<file path="src/rtl/jogo_pkg.sv">
// rtl/jogo_pkg.sv - shared state codes, button count and cell decoding for the play detector
package jogo_pkg;

    localparam int N_BOTOES = 9;

    localparam logic [2:0] OCIOSO        = 3'd0;
    localparam logic [2:0] FILTRANDO     = 3'd1;
    localparam logic [2:0] VALIDA        = 3'd2;
    localparam logic [2:0] ESPERA_SOLTAR = 3'd3;

    // Returns the 1-based cell of a one-hot button vector, 0 when zero or multiple bits are set.
    function automatic logic [3:0] onehot_para_posicao(input logic [8:0] v);
        logic [3:0] p;
        p = 4'd0;
        if ($countones(v) == 1) begin
            for (int i = 0; i < 9; i++) begin
                if (v[i]) p = 4'(i + 1);
            end
        end
        return p;
    endfunction

endpackage

</file>
<file path="src/rtl/sincronizador_2ff.sv">
// rtl/sincronizador_2ff.sv - two-flop synchronizer for asynchronous button inputs
module sincronizador_2ff #(
    parameter int WIDTH = 9
) (
    input  logic             clock,
    input  logic             reset,
    input  logic [WIDTH-1:0] async_i,
    output logic [WIDTH-1:0] sinc_o
);

    logic [WIDTH-1:0] meta_q;
    logic [WIDTH-1:0] sinc_q;

    always_ff @(posedge clock) begin
        if (reset) begin
            meta_q <= '0;
            sinc_q <= '0;
        end else begin
            meta_q <= async_i;
            sinc_q <= meta_q;
        end
    end

    assign sinc_o = sinc_q;

endmodule

</file>
<file path="src/rtl/detector_jogada.sv">
// rtl/detector_jogada.sv - debounced single-press play detector; DETECTOR_DEBOUNCE_EN enables the D-cycle filter
module detector_jogada
    import jogo_pkg::*;
#(
    parameter int N_BOTOES        = 9,
    parameter int DEBOUNCE_CICLOS = 1
) (
    input  logic                clock,
    input  logic                reset,
    input  logic                habilita,
    input  logic [N_BOTOES-1:0] botoes,
    output logic                jogada_valida,
    output logic                jogada_invalida,
    output logic [3:0]          posicao,
    output logic                tem_jogada,
    output logic [2:0]          db_estado
);

`ifdef DETECTOR_DEBOUNCE_EN
    localparam int D = (DEBOUNCE_CICLOS < 1) ? 1 : DEBOUNCE_CICLOS;
`else
    // Fast build: the parameter stays in the interface but the filter is one cycle.
    localparam int D = 1 + 0 * DEBOUNCE_CICLOS;
`endif
    localparam int CW = (D < 2) ? 1 : $clog2(D + 1);
    localparam logic [CW-1:0] CNT_D   = CW'(D);
    localparam logic [CW-1:0] CNT_UM  = CW'(1);

    logic [N_BOTOES-1:0] sinc;

    sincronizador_2ff #(.WIDTH(N_BOTOES)) u_sinc (
        .clock   (clock),
        .reset   (reset),
        .async_i (botoes),
        .sinc_o  (sinc)
    );

    logic [2:0]          state_q, state_d;
    logic [CW-1:0]       cnt_q, cnt_d;
    logic [N_BOTOES-1:0] amostra_q, amostra_d;
    logic [3:0]          posicao_q, posicao_d;
    logic                valida_q, valida_d;
    logic                invalida_q, invalida_d;
    logic                tem_q;
    logic [3:0]          pos_amostra;

    assign pos_amostra = onehot_para_posicao(amostra_q);

    always_comb begin
        state_d    = state_q;
        cnt_d      = cnt_q;
        amostra_d  = amostra_q;
        posicao_d  = posicao_q;
        valida_d   = 1'b0;
        invalida_d = 1'b0;
        case (state_q)
            OCIOSO: begin
                if (sinc != '0) begin
                    if (habilita) begin
                        amostra_d = sinc;
                        cnt_d     = CNT_UM;
                        state_d   = FILTRANDO;
                    end else begin
                        // A press made while plays are disabled must be released before it can count.
                        cnt_d   = '0;
                        state_d = ESPERA_SOLTAR;
                    end
                end
            end
            FILTRANDO: begin
                if (!habilita) begin
                    cnt_d   = '0;
                    state_d = ESPERA_SOLTAR;
                end else if (sinc == '0) begin
                    cnt_d   = '0;
                    state_d = OCIOSO;
                end else if (sinc != amostra_q) begin
                    amostra_d = sinc;
                    cnt_d     = CNT_UM;
                end else if (cnt_q == CNT_D) begin
                    state_d = VALIDA;
                    if (pos_amostra != 4'd0) begin
                        valida_d  = 1'b1;
                        posicao_d = pos_amostra;
                    end else begin
                        invalida_d = 1'b1;
                    end
                end else begin
                    cnt_d = cnt_q + CNT_UM;
                end
            end
            VALIDA: begin
                cnt_d   = '0;
                state_d = ESPERA_SOLTAR;
            end
            ESPERA_SOLTAR: begin
                if (sinc != '0) begin
                    cnt_d = '0;
                end else if (cnt_q == CNT_D) begin
                    cnt_d   = '0;
                    state_d = OCIOSO;
                end else begin
                    cnt_d = cnt_q + CNT_UM;
                end
            end
            default: begin
                cnt_d   = '0;
                state_d = OCIOSO;
            end
        endcase
    end

    always_ff @(posedge clock) begin
        if (reset) begin
            state_q    <= OCIOSO;
            cnt_q      <= '0;
            amostra_q  <= '0;
            posicao_q  <= 4'd0;
            valida_q   <= 1'b0;
            invalida_q <= 1'b0;
            tem_q      <= 1'b0;
        end else begin
            state_q    <= state_d;
            cnt_q      <= cnt_d;
            amostra_q  <= amostra_d;
            posicao_q  <= posicao_d;
            valida_q   <= valida_d;
            invalida_q <= invalida_d;
            tem_q      <= (state_d != OCIOSO);
        end
    end

    assign jogada_valida   = valida_q;
    assign jogada_invalida = invalida_q;
    assign posicao         = posicao_q;
    assign tem_jogada      = tem_q;
    assign db_estado       = state_q;

endmodule
</file>
<file path="config.mk">
export PLATFORM = ihp-sg13g2
export DESIGN_NAME = detector_jogada
export DESIGN_NICKNAME = d
export VERILOG_FILES = /design/src/rtl/jogo_pkg.sv /design/src/rtl/sincronizador_2ff.sv /design/src/rtl/detector_jogada.sv
export SDC_FILE = /design/constraint.sdc
export NUM_CORES = 1
export LEC_CHECK = 0
export ABC_AREA = 1
export BUFFER_PORTS_ARGS = -buffer_cell sg13g2_buf_4
export CORE_MARGIN = 18
export CORE_UTILIZATION = 45
export DETAILED_ROUTE_END_ITERATION = 6
export PLACE_DENSITY = 0.71
export SYNTH_ARGS = -nofsm -noshare
export SYNTH_HDL_FRONTEND = slang
export SYNTH_SLANG_ARGS = --single-unit
</file>
<file path="constraint.sdc">
create_clock -name clock -period 2.8 [get_ports clock]
set_input_delay 0.14 -clock clock [delete_from_list [all_inputs] [get_ports clock]]
set_output_delay 0.14 -clock clock [all_outputs]
set_load 0.02 [all_outputs]
</file>
* Word-level counts from Yosys, hierarchy flattened
Cells that the tools add are included.
Widths: inputs -> output; s select.
** Storage, ports and cells
- Register bits after elaboration :: 38
- Latch bits :: 0
- Memory bits (writable) :: 0
- Memory bits (read-only) :: 0
- Input port bits :: 12
- Output and inout port bits :: 10
- Logic and storage cells :: 78
- Memories kept :: 0
** Cells by class
- Add/subtract/negate cells :: 9
- Multipliers :: 0
- Div/mod/pow operators :: 0
- Order comparisons :: 0
- Equal/unequal tests :: 10
- Shift-type cells :: 0
- Muxes and demuxes :: 36
- Bitwise gates (word level) :: 5
- Reductions and logical operators :: 9
** Operator list (number)
- $mux 9 :: 5
- $mux 4 :: 9
- $mux 3 :: 7
- $pmux 9 s2 :: 1
- $pmux 3 s4 :: 1
- $reduce_and 6->1 :: 2
- $mux 1 :: 11
- $ne 2x2->1 const B :: 5
- $logic_not 9->1 :: 1
- $ne 9x9->1 :: 1
- $reduce_bool 9->1 :: 1
- $add 1x1->2 :: 4
- $add 2x2->3 :: 2
- $eq 3x2->1 const B :: 2
- $reduce_or 6->1 :: 1
- $add 4x1->5 :: 1
- $eq 5x1->1 const B :: 1
- $not 1->1 :: 5
- $add 3x3->4 :: 1
- $reduce_bool 4->1 :: 1
- $eq 3x1->1 const B :: 1
- $logic_not 3->1 :: 1
- $pmux 1 s3 :: 1
- $reduce_bool 3->1 :: 1
- other kinds (3) :: 3

* Logic depth before layout (Yosys ltp)
Gate-level depths: netlist of the first run.
- Depth after elaboration :: 12
- Mapped depth :: 16
- Depth with buffers taken out :: 16

* Hierarchy
Synthesis of the first run repeated with hierarchy kept, for this count alone.
** Second synthesis, totals
- Cell total of the unflattened synthesis :: 225
- Area, all modules :: 3487.1 um2
** Modules (own cells, without submodules)
- detector_jogada :: times used 1, cells each 168, area an instance 2242.4 um2, seq. area each 930.8 um2
- sincronizador_2ff :: times used 1, cells each 57, area an instance 1244.7 um2, seq. area each 881.8 um2

* Worst setup path before layout of the first run
No wires, ideal clock.
- Path type :: register -> register
- Start point :: reg amostra_q[0]
- End point :: reg posicao_q[2] (netlist: posicao[2])
- Library setup time :: 0.118 ns
- Arrival :: 1.208 ns
- Data required time :: 2.682 ns
- Slack :: 1.474 ns
- Cell stages (with the launch flop) :: 15
- Path buffers :: 0
- Period minus slack after synthesis :: 1.326 ns
- Cells stage by stage :: dfrbpq_1 xnor2_1 nand2_2 nand2_2 nand2_2 nand3_1 nand3_1 nand2_1 nor2b_2 nand2_2 nor3_2 inv_4 nor2_2 nand2_1 nand2_1
** On the way
- Word-level cells in the longest chain between the ends :: 12
- Elaborated cells on any way between the ends :: 19
** Ends and longest elaborated chain
- start: declaration :: line detector_jogada.sv:40 : logic [N_BOTOES-1:0] amostra_q, amostra_d;
- start signal: assignment :: line detector_jogada.sv:125 : amostra_q <= amostra_d;
- parallel branches: the longest is 12 deep, another holds $add 4x1->5
- end signal: assignment :: line detector_jogada.sv:126 : posicao_q <= posicao_d;
- end: declaration :: line detector_jogada.sv:41 : logic [3:0] posicao_q, posicao_d;
Parallel ways; which one is timed is not known.
A chain may end at the register's enable or synchronous reset.

* Worst setup path after layout of the first run
- Start point :: reg amostra_q[4]
- End point :: reg amostra_q[0]
** On the way
- Word-level cells in the longest chain between the ends :: 3
** Ends and longest elaborated chain
- $ne 9x9->1 :: line detector_jogada.sv:77 : end else if (sinc != amostra_q) begin
- $ne 2x2->1 (no source line)
- $reduce_and 6->1 (no source line)
Every way passes these cells.

==> impl_metrics.env, run 1 <==
export IMPL_dp_hpwl_um=3533
export IMPL_start_kind="register"
export IMPL_core_area_um2=7025
export IMPL_synth_seq_cells=37
export IMPL_multi_input_area_um2=1236
export IMPL_power_density_nw_per_um2=312.7
export IMPL_syn_area_um2=3248
export IMPL_avgRoutedWirePerCell_um=16.69
export IMPL_status="completed"
export IMPL_hold_viol_final=0
export IMPL_postCtsSetupRepairBufs=0
export IMPL_numCtsBuffers=9
export IMPL_max_slew_margin=0.9117
export IMPL_final_setup_tns_ns=0
export IMPL_place_area_um2=3798
export IMPL_regToRegSetupSlack_ns=1.24
export IMPL_hold_buffers=0
export IMPL_setup_viol_count_final=0
export IMPL_n_tap_cell=0
export IMPL_final_max_slew_viol_count=0
export IMPL_ys_warn_count=1
export IMPL_drc=0
export IMPL_rsz0062_at_grt="false"
export IMPL_finClkSkew_ns=0.004705
export IMPL_clkSinkCount=37
export IMPL_tightest_slew_ns=0.2215
export IMPL_antenna_found_initial=0
export IMPL_drv_fanout=0
export IMPL_grt_pass1_vias=1336
export IMPL_arrival_ns=1.66
export IMPL_ys_flop_type="dfrbpq_1"
export IMPL_root_buffer="buf_4"
export IMPL_start_util=0.4623
export IMPL_area_growth_pct=21.45
export IMPL_ys_seq_area_frac=0.5581
export IMPL_ctsLongestPathBuffers=2
export IMPL_syn_inst=200
export IMPL_place_gp_congestion=0.4620
export IMPL_ir_drop_uv=2824
export IMPL_antennaDiodeCount=0
export IMPL_tritoncts="built"
export IMPL_max_cap_violations=0
export IMPL_insertion_delay_ns=0.22
export IMPL_grt_usage=0.04831
export IMPL_total_power_mw=1.234
export IMPL_final_cell_mix="dfrbpq_1 (37), tiehi (37), buf_4 (29)"
export IMPL_finalCoreUtilization=0.5615
export IMPL_die_area_um2=14630
export IMPL_drive_gt1_frac=0.1604
export IMPL_seq_area_um2=1813
export IMPL_final_area_um2=3945
export IMPL_overflow=0
export IMPL_synth_cell_type_count=29
export IMPL_crit_path_max_fanout=8
export IMPL_routed_via_density=4.877
export IMPL_port_buffers=20
export IMPL_fmax_ghz=0.6393
export IMPL_required_ns=2.90
export IMPL_clk_pin_slew_ns=0.04
export IMPL_drt_initial_drc_count=91
export IMPL_dr_total_vias=1307
export IMPL_cts_resized=0
export IMPL_grt_max_degree=9
export IMPL_period_share=0.5587
export IMPL_drtAntennaViolNets=0
export IMPL_h_tree_depth=3
export IMPL_fillCellCount=399
export IMPL_io_pins=22
export IMPL_hold_class="input pin to register"
export IMPL_die_x_um=121.0
export IMPL_final_nets=279
export IMPL_end_kind="register"
export IMPL_path_class="register to register"
export IMPL_grt_pass1_wl_um=7581
export IMPL_dr_pass1_iters=4
export IMPL_min_period_ns=1.564
export IMPL_rows=22
export IMPL_routed_wl_um=4473
export IMPL_die_y_um=121.0
export IMPL_p_leak_nw=209.6
export IMPL_syn_avg_cell_area_um2=16.24
## layout make-up
class / instances / area share
timing repair buffer: 26 / 0.08464
clock buffer: 9 / 0.03312
sequential: 37 / 0.4595
tie: 38 / 0.06992
clock inverter: 3 / 0.004140
multi-input combinational: 131 / 0.3132
inverter: 24 / 0.03542
## report_power, final
group / internal (mW) / total (mW) / switching [mW]
Sequential: 0.765 / 0.795 / 0.0299
Combinational: 0.0880 / 0.203 / 0.115
Clock: 0.121 / 0.235 / 0.115
## state kept, by name, summed over array words and instances (netlist names)
register,flops
cnt_q,1
jogada_valida,1
amostra_q,9
tem_jogada,1
u_sinc.sinc_o,9
jogada_invalida,1
u_sinc.meta_q,9
db_estado,2
posicao,4
## kinds of logic (layout without fill, tap and decap cells)
family,after synthesis,count (layout),synth area share
other cells,2,38,0.004469
flops,37,37,0.5581
buf+inv,30,62,0.05699
xor+xnor,7,7,0.03129
simple gates,88,88,0.2436
compound gates,36,36,0.1056
## metrics by stage
| stage | hold WS (ns) | instances | setup WS, ns |
|---|---|---|---|
| after floorplan | 0.2301 | 236 | 1.474 |
| after global placement | 0.2476 | 256 | 1.225 |
| after global routing | 0.04213 | 268 | 1.020 |
| after CTS | 0.05436 | 268 | 1.223 |
| final | 0.06470 | 268 | 1.236 |
| after detailed placement | 0.2486 | 256 | 1.236 |
## worst max-delay path: stages (launching register included)
cell      delay, ns
dfrbpq_1       0.27
inv_2          0.06
a22oi_1        0.09
nand4_1        0.15
nor4_2         0.19
nand2_1        0.08
nand2_1        0.10
buf_1          0.17
buf_1          0.19
o21ai_1        0.08
a21oi_1        0.07
## worst paths after layout
path | from | end | cells after the start
max | amostra_q[4]$_SDFFE_PP0P_ | amostra_q[0]$_SDFFE_PP0P_ | 10
min | reset | posicao[1]$_SDFFE_PP0P_ | 2
max reg2reg | amostra_q[4]$_SDFFE_PP0P_ | amostra_q[0]$_SDFFE_PP0P_ | 10
min reg2reg | u_sinc.meta_q[2]$_SDFF_PP0_ | u_sinc.sinc_o[2]$_SDFF_PP0_ | 1
## cell usage after synthesis, drive strengths merged, types with 4 or more instances
master | count | area share
dfrbpq | 37 | 0.56
inv | 24 | 0.043
nand2 | 23 | 0.058
nor2 | 15 | 0.035
nor4 | 4 | 0.017
buf | 6 | 0.014
a21oi | 17 | 0.049
o21ai | 15 | 0.042
nand3 | 9 | 0.025
nor3 | 10 | 0.030
xnor2 | 4 | 0.018
nor2b | 21 | 0.060
## layer usage
layer   GRT usage  wire length (um)  up-vias
Metal1          -                 -      780
Metal2     0.1339              2690      509
Metal3    0.06663              1723       18
Metal4  0.0009849                59        0
Metal5          0                 0        -
(Power assumes the default switching activity.)
==> inputs of run 2 (changes only) <==
==> constraint.sdc (replaced) <==
create_clock -name clock -period 1.5 [get_ports clock]
set_input_delay 0.075 -clock clock [delete_from_list [all_inputs] [get_ports clock]]
set_output_delay 0.075 -clock clock [all_outputs]
set_load 0.02 [all_outputs]
==> run 2 against run 1 <==
Total power up 92%. Clock skew is 0.0011 ns higher. Count of clock-buffer cells in the layout did not move. Sequential share of layout area down 3.1 points. Global-route usage increased by 0.16 points. First-iteration DRC count down 37%.
==> impl_metrics.env, run 2 (synthesis results as in run 1) <==
export IMPL_dr_total_vias=1400
export IMPL_hold_class="input pin to register"
export IMPL_p_leak_nw=198.9
export IMPL_drive_gt1_frac=0.1741
export IMPL_arrival_ns=1.55
export IMPL_setup_viol_count_final=0
export IMPL_max_cap_violations=0
export IMPL_dp_hpwl_um=3576
export IMPL_routed_wl_um=4735
export IMPL_period_share=0.9656
export IMPL_min_period_ns=1.448
export IMPL_core_area_um2=7025
export IMPL_drt_initial_drc_count=57
export IMPL_ctsLongestPathBuffers=2
export IMPL_required_ns=1.60
export IMPL_insertion_delay_ns=0.22
export IMPL_place_area_um2=3865
export IMPL_metal2_length_um=2856
export IMPL_routed_wl_metal3_um=1849
export IMPL_die_y_um=121.0
export IMPL_die_area_um2=14630
export IMPL_grt_max_degree=9
export IMPL_start_util=0.4623
export IMPL_final_nets=304
export IMPL_multi_input_area_um2=1250
export IMPL_rsz0062_at_grt="true"
export IMPL_final_area_um2=4240
export IMPL_final_setup_tns_ns=0
export IMPL_path_class="register to register"
export IMPL_die_x_um=121.0
export IMPL_drv_fanout=0
export IMPL_fmax_ghz=0.6904
export IMPL_power_density_nw_per_um2=559.1
export IMPL_grt_pass1_vias=1402
export IMPL_crit_path_max_fanout=6
export IMPL_root_buffer="buf_4"
export IMPL_seq_area_um2=1818
export IMPL_io_pins=22
export IMPL_clkSinkCount=37
export IMPL_drtAntennaViolNets=0
export IMPL_mostFrequentLayoutCell="tiehi"
export IMPL_end_kind="register"
export IMPL_status="completed"
export IMPL_hold_viol_final=0
export IMPL_regToRegSetupSlack_ns=0.05
export IMPL_avgRoutedWirePerCell_um=16.16
export IMPL_h_tree_depth=3
export IMPL_numCtsBuffers=9
export IMPL_final_max_slew_viol_count=0
export IMPL_max_slew_margin=0.9251
export IMPL_finClkSkew_ns=0.005823
export IMPL_dr_pass1_iters=4
export IMPL_tightest_slew_ns=0.1878
export IMPL_final_cell_mix="tiehi (37), dfrbpq_1 (34), buf_4 (29)"
export IMPL_whs_ns=0.1732
export IMPL_fillCellCount=363
export IMPL_ir_drop_uv=3952
export IMPL_metal4_length_um=30
export IMPL_overflow=0
export IMPL_place_gp_congestion=0.4586
export IMPL_area_growth_pct=30.56
export IMPL_tritoncts="built"
export IMPL_antenna_found_initial=0
export IMPL_grt_pass1_wl_um=7876
export IMPL_port_buffers=20
export IMPL_rows=22
export IMPL_n_tap_cell=0
export IMPL_start_kind="register"
export IMPL_drc=0
export IMPL_antennaDiodeCount=0
export IMPL_clk_pin_slew_ns=0.04
export IMPL_grt_usage=0.04995
export IMPL_routed_via_density=4.778
run 2: cell count changes in the layout (fill, tap and decap cells not counted), moves of 2 or more:
cell and delta:
dfrbpq_2 +3, dfrbpq_1 -3, buf_1 +13, buf_2 +2, nand2_1 -2, dlygate4sd3_1 +10
nand2_2 +2
run 2: path summary, 6_finish.rpt:
| kind | from | endpoint | depth (start not counted) |
|---|---|---|---|
| max | amostra_q[0]$_SDFFE_PP0P_ | posicao[2]$_SDFFE_PP0P_ | 14 |
| min | habilita | cnt_q$_SDFFE_PP0P_ | 5 |
| max reg2reg | amostra_q[0]$_SDFFE_PP0P_ | posicao[2]$_SDFFE_PP0P_ | 14 |
| min reg2reg | u_sinc.meta_q[4]$_SDFF_PP0_ | u_sinc.sinc_o[4]$_SDFF_PP0_ | 1 |
run 2: worst max-delay path, cell delays in order (launching register included):
cell and delay, ns:
dfrbpq_2 0.23, xnor2_1 0.12, nand2_2 0.07, nand2_2 0.04, nand2_2 0.06, nand3_1 0.08, nand3_1 0.12, nand2_1 0.06
nor2b_2 0.11, nand2_2 0.07, nor3_2 0.17, inv_4 0.07, nor2_2 0.06, nand2_1 0.05, nand2_1 0.04
run 2: final cells by class:
class / count / share of cell area
clock buffer: 9 / 0.03081
clock inverter: 3 / 0.003851
multi-input combinational: 131 / 0.2948
tie: 38 / 0.06504
timing repair buffer: 51 / 0.1438
sequential: 37 / 0.4288
inverter: 24 / 0.03295
run 2: timing repair:
| item | CTS | global route |
|---|---|---|
| hold endpoints to repair | 10 | 0 |
| setup buffers | 1 | 5 |
| pin swaps | 2 | 11 |
| setup endpoints to repair | 3 | 8 |
| resized for setup | 2 | 5 |
| hold buffers | 10 | 0 |
run 2: layer usage:
metal | up-vias | share of wire | global-route usage
Metal1 | 835 | - | -
Metal2 | 555 | 0.60 | 0.1307
Metal3 | 10 | 0.39 | 0.07565
Metal4 | 0 | 0.0063 | 0
Metal5 | - | 0 | 0
run 2: power by group:
part | internal [mW] | total (mW) | switching, mW
Clock | 0.225 | 0.438 | 0.213
Sequential | 1.43 | 1.48 | 0.0490
Combinational | 0.209 | 0.453 | 0.245
run 2: metrics by stage:
step,worst slack (ns),power [mW],instances,util
3_3_place_gp,0.06283,1.884,265,0.5501
2_1_floorplan,0.1736,1.775,236,-
5_1_grt,-0.04903,2.485,293,0.6036
3_5_place_dp,-0.01766,1.892,265,0.5501
6_report,0.05165,2.371,293,0.6036
4_1_cts,0.02294,2.352,288,0.5958
==> inputs of run 3 (changes only) <==
--- a/config.mk
+++ b/config.mk
@@ -7,10 +7,10 @@
 export LEC_CHECK = 0
 export ABC_AREA = 1
 export BUFFER_PORTS_ARGS = -buffer_cell sg13g2_buf_4
-export CORE_MARGIN = 18
+export CORE_MARGIN = 17
 export CORE_UTILIZATION = 45
 export DETAILED_ROUTE_END_ITERATION = 6
-export PLACE_DENSITY = 0.71
+export PLACE_DENSITY = 0.73
 export SYNTH_ARGS = -nofsm -noshare
 export SYNTH_HDL_FRONTEND = slang
 export SYNTH_SLANG_ARGS = --single-unit
==> constraint.sdc (replaced) <==
create_clock -name clock -period 1.2 [get_ports clock]
set_input_delay 0.06 -clock clock [delete_from_list [all_inputs] [get_ports clock]]
set_output_delay 0.06 -clock clock [all_outputs]
set_load 0.02 [all_outputs]
==> run 3 against run 2 <==
The flow now finishes with violations (negative setup slack). Die area fell by 3.3%. Worst hold slack worse by 0.13 ns. Clock skew is 0.0023 ns higher. Maximum frequency shrank 3.4%. Final cell count grew 14%. Count of clock-buffer cells in the layout up 4. Clock power is 37% higher. Flip-flop and latch count unchanged. Critical path type unchanged. Largest power group unchanged.
==> impl_metrics.env, run 3 (synthesis results as in run 1) <==
export IMPL_status="finished with violations"
export IMPL_violations="negative setup slack"
export IMPL_place_area_um2=4157
export IMPL_core_area_um2=6706
export IMPL_seq_area_um2=1823
export IMPL_die_area_um2=14150
export IMPL_clk_pin_slew_ns=0.05
export IMPL_grt_max_degree=9
export IMPL_grt_pass1_wl_um=9021
export IMPL_max_slew_margin=0.9303
export IMPL_finClkSkew_ns=0.008132
export IMPL_period_share=1.249
export IMPL_hold_class="input pin to register"
export IMPL_rr_worst_depth=13
export IMPL_final_cell_mix="buf_1 (48), tiehi (37), dfrbpq_1 (31)"
export IMPL_overflow=0
export IMPL_path_class="register to register"
export IMPL_drc=0
export IMPL_required_ns=1.30
export IMPL_root_buffer="buf_4"
export IMPL_reg2reg_from="amostra_q[0]$_SDFFE_PP0P_"
export IMPL_rsz0062_at_grt="true"
export IMPL_hold_path_end="jogada_valida$_SDFF_PP0_"
export IMPL_final_area_um2=4670
export IMPL_regToRegSetupSlack_ns=-0.30
export IMPL_start_kind="register"
export IMPL_start_util=0.4843
export IMPL_final_nets=341
export IMPL_dr_pass1_iters=4
export IMPL_die_y_um=119.0
export IMPL_finalCoreUtilization=0.6964
export IMPL_dr_total_vias=1641
export IMPL_drive_gt1_frac=0.2186
export IMPL_hold_viol_final=0
export IMPL_hold_depth=3
export IMPL_drtAntennaViolNets=0
export IMPL_grt_usage=0.05705
export IMPL_dp_hpwl_um=4009
export IMPL_routed_via_density=4.913
export IMPL_whs_ns=0.04670
export IMPL_ctsLongestPathBuffers=2
export IMPL_r2r_end="posicao[1]$_SDFFE_PP0P_"
export IMPL_routed_wl_um=5506
export IMPL_drv_fanout=0
export IMPL_insertion_delay_ns=0.22
export IMPL_port_buffers=20
export IMPL_end_kind="register"
export IMPL_final_setup_tns_ns=-2.786
export IMPL_fin_ws_ns=-0.2993
export IMPL_io_pins=22
export IMPL_area_growth_pct=43.80
export IMPL_power_density_nw_per_um2=666.5
export IMPL_crit_path_max_fanout=5
export IMPL_p_leak_nw=154.2
export IMPL_arrival_ns=1.60
export IMPL_tightest_slew_ns=0.1747
export IMPL_antennaDiodeCount=0
export IMPL_multi_input_area_um2=1279
export IMPL_drt_initial_drc_count=58
export IMPL_mostFrequentLayoutCell="buf_1"
export IMPL_rows=21
export IMPL_antenna_found_initial=0
export IMPL_clkSinkCount=37
export IMPL_hp_start="reset"
export IMPL_fmax_ghz=0.6670
export IMPL_max_cap_violations=0
export IMPL_avgRoutedWirePerCell_um=16.49
export IMPL_ir_drop_uv=9405
export IMPL_die_x_um=119.0
export IMPL_grt_pass1_vias=1609
export IMPL_min_period_ns=1.499
export IMPL_numCtsBuffers=9
export IMPL_setup_viol_count_final=18
export IMPL_tritoncts="built"
export IMPL_place_gp_congestion=0.4692
export IMPL_final_max_slew_viol_count=0
export IMPL_fillCellCount=336
export IMPL_n_tap_cell=0
export IMPL_h_tree_depth=3
-- run 3: cell count changes in the layout (fill, tap and decap cells not counted), sizes merged --
cell / change
dlygate4sd3: +1
buf: +40
-- run 3: critical path, cell delays in order, from the launching register on --
cell and delay, ns:
dfrbpq_2 0.21, xnor2_1 0.13, nand2_2 0.09, nand3_1 0.08, nand2_2 0.07, nand2_2 0.04, nand3_1 0.12, nand2_1 0.06
nor2b_2 0.11, nand2_2 0.06, nor3_2 0.12, buf_8 0.11, nand3_1 0.08, a21oi_1 0.09
-- run 3: metrics by stage --
| step | setup slack [ns] | instances | power (mW) |
|---|---|---|---|
| floorplan | -0.09889 | 236 | 2.225 |
| global route | -0.4278 | 334 | 3.267 |
| global placement | -0.1857 | 297 | 2.436 |
| CTS | -0.2628 | 326 | 3.093 |
| finish | -0.2993 | 334 | 3.113 |
| detailed placement | -0.2806 | 297 | 2.452 |
-- run 3: worst max-delay path by stage --
stage	start	end	slack (ns)
5_1_grt	amostra_q[1]$_SDFFE_PP0P_	posicao[1]$_SDFFE_PP0P_	-0.43
3_3_place_gp	amostra_q[0]$_SDFFE_PP0P_	posicao[2]$_SDFFE_PP0P_	-0.19
2_1_floorplan	amostra_q[1]$_SDFFE_PP0P_	posicao[1]$_SDFFE_PP0P_	-0.1
6_report	amostra_q[0]$_SDFFE_PP0P_	posicao[1]$_SDFFE_PP0P_	-0.30
4_1_cts	amostra_q[1]$_SDFFE_PP0P_	posicao[2]$_SDFFE_PP0P_	-0.26
3_5_place_dp	amostra_q[1]$_SDFFE_PP0P_	posicao[1]$_SDFFE_PP0P_	-0.28
-- run 3: routing by layer --
layer / track usage / routed length (um)
Metal2: 0.1586 / 3168
Metal4: 0 / 294
Metal5: 0 / 0
Metal3: 0.07934 / 2043
-- run 3: cell type report --
class | instances | area share
inverter | 24 | 0.03225
multi-input combinational | 131 | 0.2739
timing repair buffer | 88 | 0.2067
tie | 38 | 0.05905
sequential | 37 | 0.3904
clock inverter | 3 | 0.003497
clock buffer | 13 | 0.03419
-- run 3: report_power, final --
group          switching [mW]  total (mW)  internal [mW]
logic                   0.356       0.680          0.324
clock network           0.278       0.598          0.319
registers              0.0453        1.84           1.79
total                   0.680        3.11           2.43
-- run 3: timing repair --
action,in CTS,in global routing
hold endpoints to repair,12,0
endpoints found under the setup margin,18,19
hold buffers,11,0
gates resized for setup,6,12
pin swaps,4,13
setup buffers,2,9
